[src/rtl/mem_port_arbiter.sv]
// Two-master round-robin arbiter for a single synchronous memory port.
// Bursts are capped at MAX_BURST cycles only while the other master is waiting.
module mem_port_arbiter #(
  parameter int N         = 32,
  parameter int AW        = 32,
  parameter int MAX_BURST = 4
) (
  input  logic          clk,
  input  logic          rst,
  input  logic          m0_req,
  input  logic [AW-1:0] m0_addr,
  input  logic          m0_wr_ena,
  input  logic [N-1:0]  m0_wr_data,
  output logic          m0_gnt,
  output logic          m0_rd_valid,
  input  logic          m1_req,
  input  logic [AW-1:0] m1_addr,
  input  logic          m1_wr_ena,
  input  logic [N-1:0]  m1_wr_data,
  output logic          m1_gnt,
  output logic          m1_rd_valid,
  output logic [N-1:0]  m_rd_data,
  output logic [AW-1:0] mem_addr,
  output logic [N-1:0]  mem_wr_data,
  output logic          mem_wr_ena,
  input  logic [N-1:0]  mem_rd_data
);

  typedef enum logic [1:0] {
    OWN_NONE = 2'd0,
    OWN_M0   = 2'd1,
    OWN_M1   = 2'd2
  } own_t;

  localparam logic [3:0] HOLD_LIM = 4'(MAX_BURST - 1);

  own_t       owner_p0;
  own_t       decision;
  logic       last_m1_p0;
  logic       last_m1_nxt;
  logic [3:0] burst_cnt_p0;
  logic [3:0] burst_cnt_nxt;
  logic       vld0_p1;
  logic       vld1_p1;

  function automatic logic [3:0] sat_inc(input logic [3:0] v);
    return (v == 4'hF) ? v : v + 4'd1;
  endfunction

  // State register: arbitration history plus the one-cycle read-return tags
  always_ff @(posedge clk) begin
    if (rst) begin
      owner_p0     <= OWN_NONE;
      last_m1_p0   <= 1'b1;
      burst_cnt_p0 <= 4'd0;
      vld0_p1      <= 1'b0;
      vld1_p1      <= 1'b0;
    end else begin
      owner_p0     <= decision;
      last_m1_p0   <= last_m1_nxt;
      burst_cnt_p0 <= burst_cnt_nxt;
      vld0_p1      <= m0_gnt & ~m0_wr_ena;
      vld1_p1      <= m1_gnt & ~m1_wr_ena;
    end
  end

  // Next-state: same-cycle grant decision; the burst cap only bites under contention
  always_comb begin
    decision      = OWN_NONE;
    last_m1_nxt   = last_m1_p0;
    burst_cnt_nxt = 4'd0;
    if (rst) begin
      decision = OWN_NONE;
    end else if (owner_p0 == OWN_M0 && m0_req && (!m1_req || burst_cnt_p0 < HOLD_LIM)) begin
      decision = OWN_M0;
    end else if (owner_p0 == OWN_M1 && m1_req && (!m0_req || burst_cnt_p0 < HOLD_LIM)) begin
      decision = OWN_M1;
    end else if (m0_req && m1_req) begin
      decision = last_m1_p0 ? OWN_M0 : OWN_M1;
    end else if (m0_req) begin
      decision = OWN_M0;
    end else if (m1_req) begin
      decision = OWN_M1;
    end
    if (decision != OWN_NONE) begin
      last_m1_nxt = (decision == OWN_M1);
    end
    if (decision != OWN_NONE && decision == owner_p0) begin
      burst_cnt_nxt = sat_inc(burst_cnt_p0);
    end
  end

  // Outputs: grants, memory-port mux and read-data tagging
  always_comb begin
    m0_gnt      = (decision == OWN_M0);
    m1_gnt      = (decision == OWN_M1);
    mem_addr    = '0;
    mem_wr_data = '0;
    mem_wr_ena  = 1'b0;
    if (decision == OWN_M0) begin
      mem_addr    = m0_addr;
      mem_wr_data = m0_wr_data;
      mem_wr_ena  = m0_wr_ena;
    end else if (decision == OWN_M1) begin
      mem_addr    = m1_addr;
      mem_wr_data = m1_wr_data;
      mem_wr_ena  = m1_wr_ena;
    end
    m0_rd_valid = vld0_p1 & ~rst;
    m1_rd_valid = vld1_p1 & ~rst;
    m_rd_data   = mem_rd_data;
  end

endmodule

[config.mk]
export PLATFORM = asap7
export DESIGN_NAME = mem_port_arbiter
export DESIGN_NICKNAME = d
export VERILOG_FILES = /design/src/rtl/mem_port_arbiter.sv
export SDC_FILE = /design/constraint.sdc
export NUM_CORES = 1
export LEC_CHECK = 0
export ABC_AREA = 1
export BUFFER_PORTS_ARGS = -buffer_cell BUFx3_ASAP7_75t_R
export CORE_AREA = 1.2 1.2 9.7 9.9
export CORNER = BC
export CTS_CLUSTER_DIAMETER = 20
export CTS_CLUSTER_SIZE = 16
export DETAILED_ROUTE_END_ITERATION = 10
export DIE_AREA = 0 0 10.9 11.1
export GPL_ROUTABILITY_DRIVEN = 0
export PLACE_DENSITY = 0.79
export RECOVER_POWER = 100
export SYNTH_ARGS = -nofsm -noshare
export SYNTH_HDL_FRONTEND = slang
export SYNTH_SLANG_ARGS = --single-unit
export TNS_END_PERCENT = 30
[constraint.sdc]
# times in ps, capacitances in fF
create_clock -name clk -period 220 [get_ports clk]
set_input_delay 11 -clock clk [delete_from_list [all_inputs] [get_ports clk]]
set_output_delay 11 -clock clk [all_outputs]
set_load 10 [all_outputs]
==> metrics.txt, run 1 <==
top cells by area, synth AO22x2 28%, AO22x1 14%, BUFx2 12%; Critical Path Start Type register; reg2reg end burst_cnt_p0[1]; Worst Path Max Fanout 12; nature of the critical path endpoint primary output; Total Routing Usage GR 0.102; Synth Cell Area around 21 sq um; via count approximately 2700; RSZ-0062 raised after global routing yes; #FFs+latches synth 9; asr flop ratio synth 0; worst skew pair latency 30 ps; CTS tree done; FF-to-FF setup slack 21 ps; WL final 1.07 mm; worst setup margin -8.27 ps; DP Cell Count a little under 400; largest net degree at the start of global routing 21; DRT Pass-1 Iters 3; critical path class register to primary output; Wirelength per Cell between 2 and 3 um; dpl hpwl 813 um; grt total ovfl 0; die width 10.9 um; Reg area 2.62 sq um; max cap viols 0; Final Max Tran Viols 0; final std cells w/o fill 426; Max Clk Rate roughly 4400 MHz; area delta synth->final 107%; setup TNS -292 ps; Worst Hold Class primary input to register; Synth Net Count approximately 340; area of the multi-input gates 14.9 sq um; Layout fillers 312; share of layout cells above drive strength 1 0.843; worst setup path end mem_addr[17]; final setup vio count 65; failing checks setup timing; diode count 0; CP startpoint burst_cnt_p0[0]; htree depth 1; period utilisation layout 1.04; min Tclk post-route approximately 230 ps; Yosys top cell area share 0.279; worst IR drop on VDD 2.75 mV; final hold vios 0; Leakage around 32 nW; boundary pin count between 200 and 300; CTS Root Buffer Type BUFx2; clk_skew 2.52 ps; post-synth top area cell AO22x2; post-synth cell types 24; Inserted Clock Buffers 3; number of global-route vias before repair approximately 2700; area of the core 70.5 sq um; Pwr Density 13200 nW/um^2; worst path required time roughly 210 ps; Final ANT Viol Nets 0; Post-synth top flop DFFHQNx1; leading cell types by count after synthesis 41 x AO22x2, 36 x BUFx2, 23 x AO22x1, 10 x INVx1, 9 x DFFHQNx1; port bufs slightly above 200; Avg Vias per Cell between 6 and 7; nets 531; Arrival @ worst endpoint 217 ps; slew of the pin with the lowest slew margin 39.7 ps; most common cell in the synthesized netlist AO22x2; outcome finished, violations left; initial core utilization 0.304; Slew HR 0.876; global-route wire length before repair 1.55 mm; R2R Path Start burst_cnt_p0[0]; DRT iter0 DRCs 63; Clk pin slew, worst setup/hold paths 16 ps; worst reg-to-reg path cell count 10; synthesized area per cell around 0.12 sq um; Die Ht roughly 11 um; number of remaining DRC errors 0; clock sinks 9; Gate Count Post-Synth 175; Yosys Warn Count 1; register area share after synthesis 0.123; die area 121 sq um; CTS max path bufs 2; row cnt 31
==> cell families after synthesis <==
group / count (synthesis) / synth area share
compound gates: 79 / 0.496
flops: 9 / 0.123
buf+inv: 61 / 0.247
xor+xnor: 1 / 0.00749
simple gates: 25 / 0.127
==> area by class of cell <==
class,instances,area share
timing repair buffer,225,0.537
multi-input combinational,112,0.336
sequential,9,0.0592
tap,62,0.0408
inverter,14,0.0165
clock buffer,4,0.0102
==> critical path, cell delays in order, from the launching register on <==
cell      delay [ps]
DFFHQNx1          46
NOR2x2            18
OAI21x1           16
AOI21x1           10
OAI21x1           16
INVx3             14
BUFx4f            21
AO22x2            21
BUFx3             20
==> worst min path at each step <==
stage	from	endpoint	slack, ps	depth (start not counted)
finish	rst	last_m1_p0	2	3
global route	rst	last_m1_p0	2	3
CTS	rst	last_m1_p0	0.7	3
detailed placement	m0_wr_ena	vld0_p1	19	2
global placement	m0_wr_ena	vld0_p1	20	2
floorplan	m1_wr_ena	vld1_p1	7	1
==> flip-flops by register name, summed over array words and instances (netlist names) <==
signal,cells
burst_cnt_p0,4
last_m1_p0,1
owner_p0,2
vld0_p1,1
vld1_p1,1
==> layout by cell type (no fill, tap or decap) <==
| cell type | instances |
|---|---|
| AND2x4 | 6 |
| OAI21x1 | 3 |
| BUFx3 | 149 |
| BUFx2 | 9 |
| BUFx12 | 1 |
| AO22x2 | 58 |
| DFFHQNx1 | 9 |
| NAND2x2 | 2 |
| XOR2x2 | 1 |
| AND2x6 | 2 |
| INVx4 | 1 |
| INVx3 | 2 |
| INVx1 | 10 |
| BUFx4f | 4 |
| OA21x2 | 3 |
| AO22x1 | 6 |
| NOR2x2 | 1 |
| AND2x2 | 1 |
| NOR2x1 | 8 |
| AO21x1 | 3 |
| INVx2 | 1 |
| AOI21x1 | 6 |
| AND3x1 | 3 |
| NAND2x1 | 4 |
| BUFx6f | 64 |
| BUFx12f | 2 |
| NOR3x1 | 5 |
==> routing by layer <==
| layer | up-vias | track usage | wire length, um |
|---|---|---|---|
| M1 | 999 | - | - |
| M2 | 1295 | 0.192 | 346 |
| M3 | 252 | 0.188 | 463 |
| M4 | 159 | 0.0565 | 130 |
| M5 | 22 | 0.0583 | 122 |
| M6 | 0 | 0.00877 | 8 |
| M7 | - | 0 | 0 |
==> per-stage QoR <==
step	util	setup slack (ps)	instance area, sq um	power (mW)	hold slack [ps]
after floorplan	-	13.5	21.4	0.361	7.40
after global placement	0.525	9.06	37.0	0.435	19.6
after detailed placement	0.525	6.46	37.0	0.436	19.5
after CTS	0.603	-5.98	42.5	0.558	0.711
after global routing	0.628	-17.5	44.3	0.596	1.88
final	0.628	-8.27	44.3	0.583	1.72
==> power breakdown <==
part / leakage (nW) / switching (mW) / internal (mW)
Clock: 0.359 / 0.0243 / 0.0487
Sequential: 1.44 / 0.00282 / 0.0658
Combinational: 30.5 / 0.229 / 0.212
==> what timing repair did <==
item | in CTS | in global routing
gates resized for setup | 98 | 53
pin swaps | 6 | 15
hold endpoints to repair | 2 | 0
hold buffers | 4 | 0
setup buffers | 11 | 2
cloned | 6 | 1
endpoints found under the setup margin | 67 | 66
Power figures use the tool's default switching activity.
==> run 2: changes to the inputs <==
--- a/config.mk
+++ b/config.mk
@@ -7,15 +7,16 @@
 export LEC_CHECK = 0
 export ABC_AREA = 1
 export BUFFER_PORTS_ARGS = -buffer_cell BUFx3_ASAP7_75t_R
-export CORE_AREA = 1.2 1.2 9.7 9.9
+export CORE_AREA = 1.2 1.2 12.1 8
 export CORNER = BC
 export CTS_CLUSTER_DIAMETER = 20
 export CTS_CLUSTER_SIZE = 16
 export DETAILED_ROUTE_END_ITERATION = 10
-export DIE_AREA = 0 0 10.9 11.1
+export DIE_AREA = 0 0 13.3 9.2
 export GPL_ROUTABILITY_DRIVEN = 0
-export PLACE_DENSITY = 0.79
+export PLACE_DENSITY = 0.8
 export RECOVER_POWER = 100
+export SETUP_SLACK_MARGIN = 30.0
 export SYNTH_ARGS = -nofsm -noshare
 export SYNTH_HDL_FRONTEND = slang
 export SYNTH_SLANG_ARGS = --single-unit
==> run 2 against run 1 <==
  * Critical path depth stayed put
  * The flow still finishes with violations (setup timing)
  * Sequential power hardly changed
  * First-iteration DRC count is 71% lower
  * Register-to-register slack better by 4 ps
  * Core utilization is 0.24 points higher
  * Final area is 0.13% higher
  * Via count is 0.40% higher
  * Non-clock buffer count is 8 higher
==> metrics.txt, run 2 (synthesized netlist as in run 1, its figures left out) <==
outcome finished, violations left; failing checks setup timing; M3 global-route usage 0.166; htree depth 1; max cap viols 0; Slew HR 0.872; GRT M2 Usage 0.160; M4 Usage GRT 0.0683; CTS tree done; max reg flops 4; port bufs 202; largest net degree at the start of global routing 16; CTS max path bufs 2; Clk pin slew, worst setup/hold paths 12 ps; worst path required time 209 ps; slew of the pin with the lowest slew margin 40.9 ps; area delta synth->final 107%; Detail Route M3 WL 410 um; DRT Pass-1 Iters 2; worst IR drop on VDD 4.16 mV; Pwr Density between 10000 and 15000 nW/um^2; global-route wire length before repair ~1.5 mm; die width about 13 um; Inserted Clock Buffers 3; Avg Vias per Cell about 6.6; Arrival @ worst endpoint 223 ps; Die Ht slightly above 9 um; period utilisation layout 1.06; Total Routing Usage GR 0.0950; initial core utilization 0.305; final hold vios 0; Layout Utilization 0.631; min Tclk post-route 234 ps; worst skew pair latency 36 ps; Leakage 32.7 nW; worst-path cell chain NOR2x2 > BUFx3 > OAI21x1 > AOI21x1 > AND2x6 > BUFx3 > AO22x1 > BUFx6f; Total Power 0.602 mW; nature of the critical path endpoint primary output; CP bufs+invs 3; Critical Path Start Type register; WL M4 161 um; M2 WL 303 um; clock sinks 9; final setup vio count 64; CTS Root Buffer Type BUFx4; Final Max Tran Viols 0; dpl hpwl 836 um; Most flops, register burst_cnt_p0; worst setup margin -13.5 ps; most frequent cells in the layout 149 x BUFx3, 68 x BUFx6f, 59 x AO22x2, 10 x INVx1; family with the most delay on the worst path buffers and inverters; slowest stage delay, CP ~45 ps; DRT iter0 DRCs 18; Wirelength per Cell 2.48 um; nets 534; WL final 1.03 mm; RSZ-0062 raised after global routing yes; number of remaining DRC errors 0; grt total ovfl 0; Layout fillers 343; Worst Hold Class primary input to register; diode count 0; via count 2738; row cnt 24; Worst Path Max Fanout 8; most used cell along the critical path BUFx3; number of global-route vias before repair 2655; GRT Max-Usage Layer M3; largest registers burst_cnt_p0 x4, owner_p0 x2; Final ANT Viol Nets 0; CP max-delay cell DFFHQNx1; Max Clk Rate 4280 MHz; most common cell after layout, fill and taps aside BUFx3; boundary pin count 267; die area 122 sq um; area of the core 70.3 sq um; share of layout cells above drive strength 1 0.847; critical path class register to primary output; clk_skew 1.09 ps
## run 2: final cells by class
type	count	area, sq um	share of cell area
clock buffer	4	0.539	0.0122
tap	48	1.40	0.0316
multi-input combinational	106	14.0	0.315
timing repair inverter	1	0.102	0.00230
inverter	14	0.729	0.0164
timing repair buffer	233	25.0	0.564
sequential	9	2.62	0.0592
## run 2: stage by stage
| stage | cell area [sq um] | hold slack [ps] | setup slack (ps) | cells | setup TNS [ps] |
|---|---|---|---|---|---|
| final | 44.4 | 4.57 | -13.5 | 415 | -632 |
| after global routing | 44.4 | 5.92 | -22.0 | 415 | -1114 |
| after CTS | 43.4 | 4.52 | -13.4 | 412 | -627 |
| after detailed placement | 37.4 | 19.6 | 12.4 | 389 | 0 |
| after global placement | 37.4 | 19.5 | 13.5 | 389 | 0 |
| after floorplan | 21.5 | 7.40 | 22.5 | 175 | 0 |
## run 2: power by group
part           switching, mW  total, mW  internal [mW]
Sequential           0.00280     0.0688         0.0660
Combinational          0.228      0.444          0.216
Clock                 0.0255     0.0884         0.0628
## run 2: tightest hold or removal path, cell delays in order
cell and delay, ps:
BUFx2 10, BUFx3 11, BUFx2 12, NOR2x1 7
## run 2: final timing paths
kind,start,to,slack [ps],cells past startpoint
worst min register to register,last_m1_p0,last_m1_p0,51,2
worst max register to register,burst_cnt_p0[0],burst_cnt_p0[2],25,9
worst max-delay path,burst_cnt_p0[1],mem_addr[27],-14,8
worst min-delay path,m0_wr_ena,vld0_p1,5,4
## run 2: routing by layer
metal / up-vias / share of wire
M7: - / 0
M3: 260 / 0.40
M2: 1271 / 0.29
M5: 34 / 0.13
M6: 2 / 0.016
M1: 999 / -
M4: 172 / 0.16
## run 2: timing repair
action                                  in CTS  in global routing
hold buffers                                 5                  0
setup buffers                               11                  3
endpoints found under the hold margin        3                  0
pin swaps                                   11                 19
gates resized for setup                    129                 25
endpoints found under the setup margin      67                 71
gates cloned                                 3                  0
==> run 3: changes to the inputs <==
--- a/config.mk
+++ b/config.mk
@@ -9,7 +9,7 @@
 export BUFFER_PORTS_ARGS = -buffer_cell BUFx3_ASAP7_75t_R
 export CORE_AREA = 1.2 1.2 12.1 8
 export CORNER = BC
-export CTS_CLUSTER_DIAMETER = 20
+export CTS_BUF_LIST = BUFx16f_ASAP7_75t_R
 export CTS_CLUSTER_SIZE = 16
 export DETAILED_ROUTE_END_ITERATION = 10
 export DIE_AREA = 0 0 13.3 9.2
==> run 3 against run 2 <==
  * The run still ends with setup timing unresolved
  * Sequential share of layout area grew 0.10 points
  * Largest cell class unchanged
  * Non-clock buffer count down 5
  * Register-to-register slack got worse by 5 ps
  * Clock power increased by 82%
  * First-iteration DRC count is 78% higher
  * Clock-buffer cell count shrank 1
  * Final area shrank 1.7%
  * Clock skew about the same
  * Power grew 9.7%
  * Combinational power fell by 3%
  * Hold slack got worse by 1.2 ps
==> metrics.txt, run 3 (synthesized netlist as in run 1, its figures left out) <==
outcome finished, violations left; failing checks setup timing; max cap viols 0; final hold vios 0; RSZ-0062 raised after global routing yes; GRT M2 Usage 0.161; Worst Hold Class primary input to register; most common cell after layout, fill and taps aside BUFx3; DRT iter0 DRCs 32; family with the most delay on the worst path buffers and inverters; slew of the pin with the lowest slew margin 40.6 ps; Critical Path Start Type register; Max Clk Rate 4460 MHz; Final ANT Viol Nets 0; dpl hpwl 836 um; row cnt 24; Wirelength per Cell 2.45 um; Final Cell Area 43.6 sq um; CTS max path bufs 2; clock sinks 9; max reg flops 4; global-route wire length before repair around 1.5 mm; Slew HR 0.873; placed cell area 37.4 sq um; CTS Root Buffer Type BUFx16f; worst-path cell chain NOR2x2 > BUFx3 > OAI21x1 > AOI21x1 > AND2x6 > BUFx6f > AO22x2 > BUFx4f; WL final 1.01 mm; share of layout cells above drive strength 1 0.820; worst path required time 209 ps; worst setup margin -4.11 ps; grt total ovfl 0; Pwr Density 15100 nW/um^2; Arrival @ worst endpoint 213 ps; Total Routing Usage GR 0.0945; Die Ht 9.20 um; min Tclk post-route 224 ps; setup TNS -79.1 ps; nature of the critical path endpoint primary output; number of remaining DRC errors 0; Leakage around 32 nW; Layout fillers between 300 and 400; M4 Usage GRT 0.0680; clk_skew 1.08 ps; CTS tree done; die area 122 sq um; Inserted Clock Buffers 3; htree depth 1; area delta synth->final 104%; Worst Path Max Fanout 14; largest registers burst_cnt_p0 x4, owner_p0 x2; die width roughly 13 um; GRT Max-Usage Layer M3; worst IR drop on VDD 5.77 mV; period utilisation layout 1.02; M3 global-route usage 0.163; diode count 0; slowest stage delay, CP 43 ps; largest net degree at the start of global routing 16; most frequent cells in the layout 148 x BUFx3, 57 x BUFx6f, 50 x AO22x2, 15 x BUFx4f, 14 x AO22x1; Final Max Tran Viols 0; CP bufs+invs 3; Fin Hold WS between 3 and 4 ps; worst skew pair latency 27 ps; boundary pin count 267; Clk pin slew, worst setup/hold paths 6 ps; final setup vio count 33; port bufs 202; area of the core about 70 sq um; via count 2654; DRT Pass-1 Iters 3; CP max-delay cell DFFHQNx1; critical path class register to primary output; Avg Vias per Cell 6.47; Most flops, register burst_cnt_p0; initial core utilization 0.305; nets 529; number of global-route vias before repair 2661
[run 3: final timing paths]
check | startpoint | endpoint | slack (ps) | cells past startpoint
setup / recovery | burst_cnt_p0[1] | mem_addr[9] | -4 | 8
hold / removal | m0_wr_ena | vld0_p1 | 3 | 3
setup reg to reg | burst_cnt_p0[1] | burst_cnt_p0[3] | 20 | 8
hold reg to reg | last_m1_p0 | last_m1_p0 | 51 | 2
[run 3: area by class of cell]
| class | instances | area [sq um] | area share |
|---|---|---|---|
| well taps | 48 | 1.40 | 0.0321 |
| repair inverters | 1 | 0.0875 | 0.00201 |
| flip-flops and latches | 9 | 2.62 | 0.0602 |
| repair buffers | 228 | 24.0 | 0.550 |
| inverters | 14 | 0.729 | 0.0167 |
| clock buffers | 3 | 0.962 | 0.0221 |
| clock inverters | 1 | 0.0583 | 0.00134 |
| multi-input cells | 106 | 13.8 | 0.316 |
[run 3: report_power, final]
part	total (mW)	switching, mW	internal, mW
Clock	0.161	0.0357	0.125
Sequential	0.0696	0.00281	0.0668
Combinational	0.429	0.225	0.205
[run 3: timing repair]
action / CTS / global route
setup buffers: 11 / 1
endpoints found under the setup margin: 67 / 71
hold buffers: 2 / 0
endpoints found under the hold margin: 2 / 0
resized for setup: 127 / 1
pin swaps: 7 / 13
gates cloned: 3 / 0
[run 3: worst min-delay path: stages]
cell and delay, ps:
BUFx2 10, BUFx3 12, NOR2x1 7
[run 3: per-layer routing]
metal	wire, um	share of wire	up-vias
M7	0	0	-
M6	16	0.016	2
M5	134	0.13	34
M4	159	0.16	165
M3	395	0.39	248
M2	298	0.30	1216
M1	-	-	989
[run 3: metrics by stage]
step                      power (mW)   util  setup WS, ps  instances
after floorplan                0.364      -          22.5        175
after global placement         0.444  0.531          13.5        389
after detailed placement       0.445  0.531          12.4        389
after CTS                      0.663  0.620         -4.29        409
after global routing           0.675  0.620         -10.6        410
final                          0.660  0.620         -4.11        410
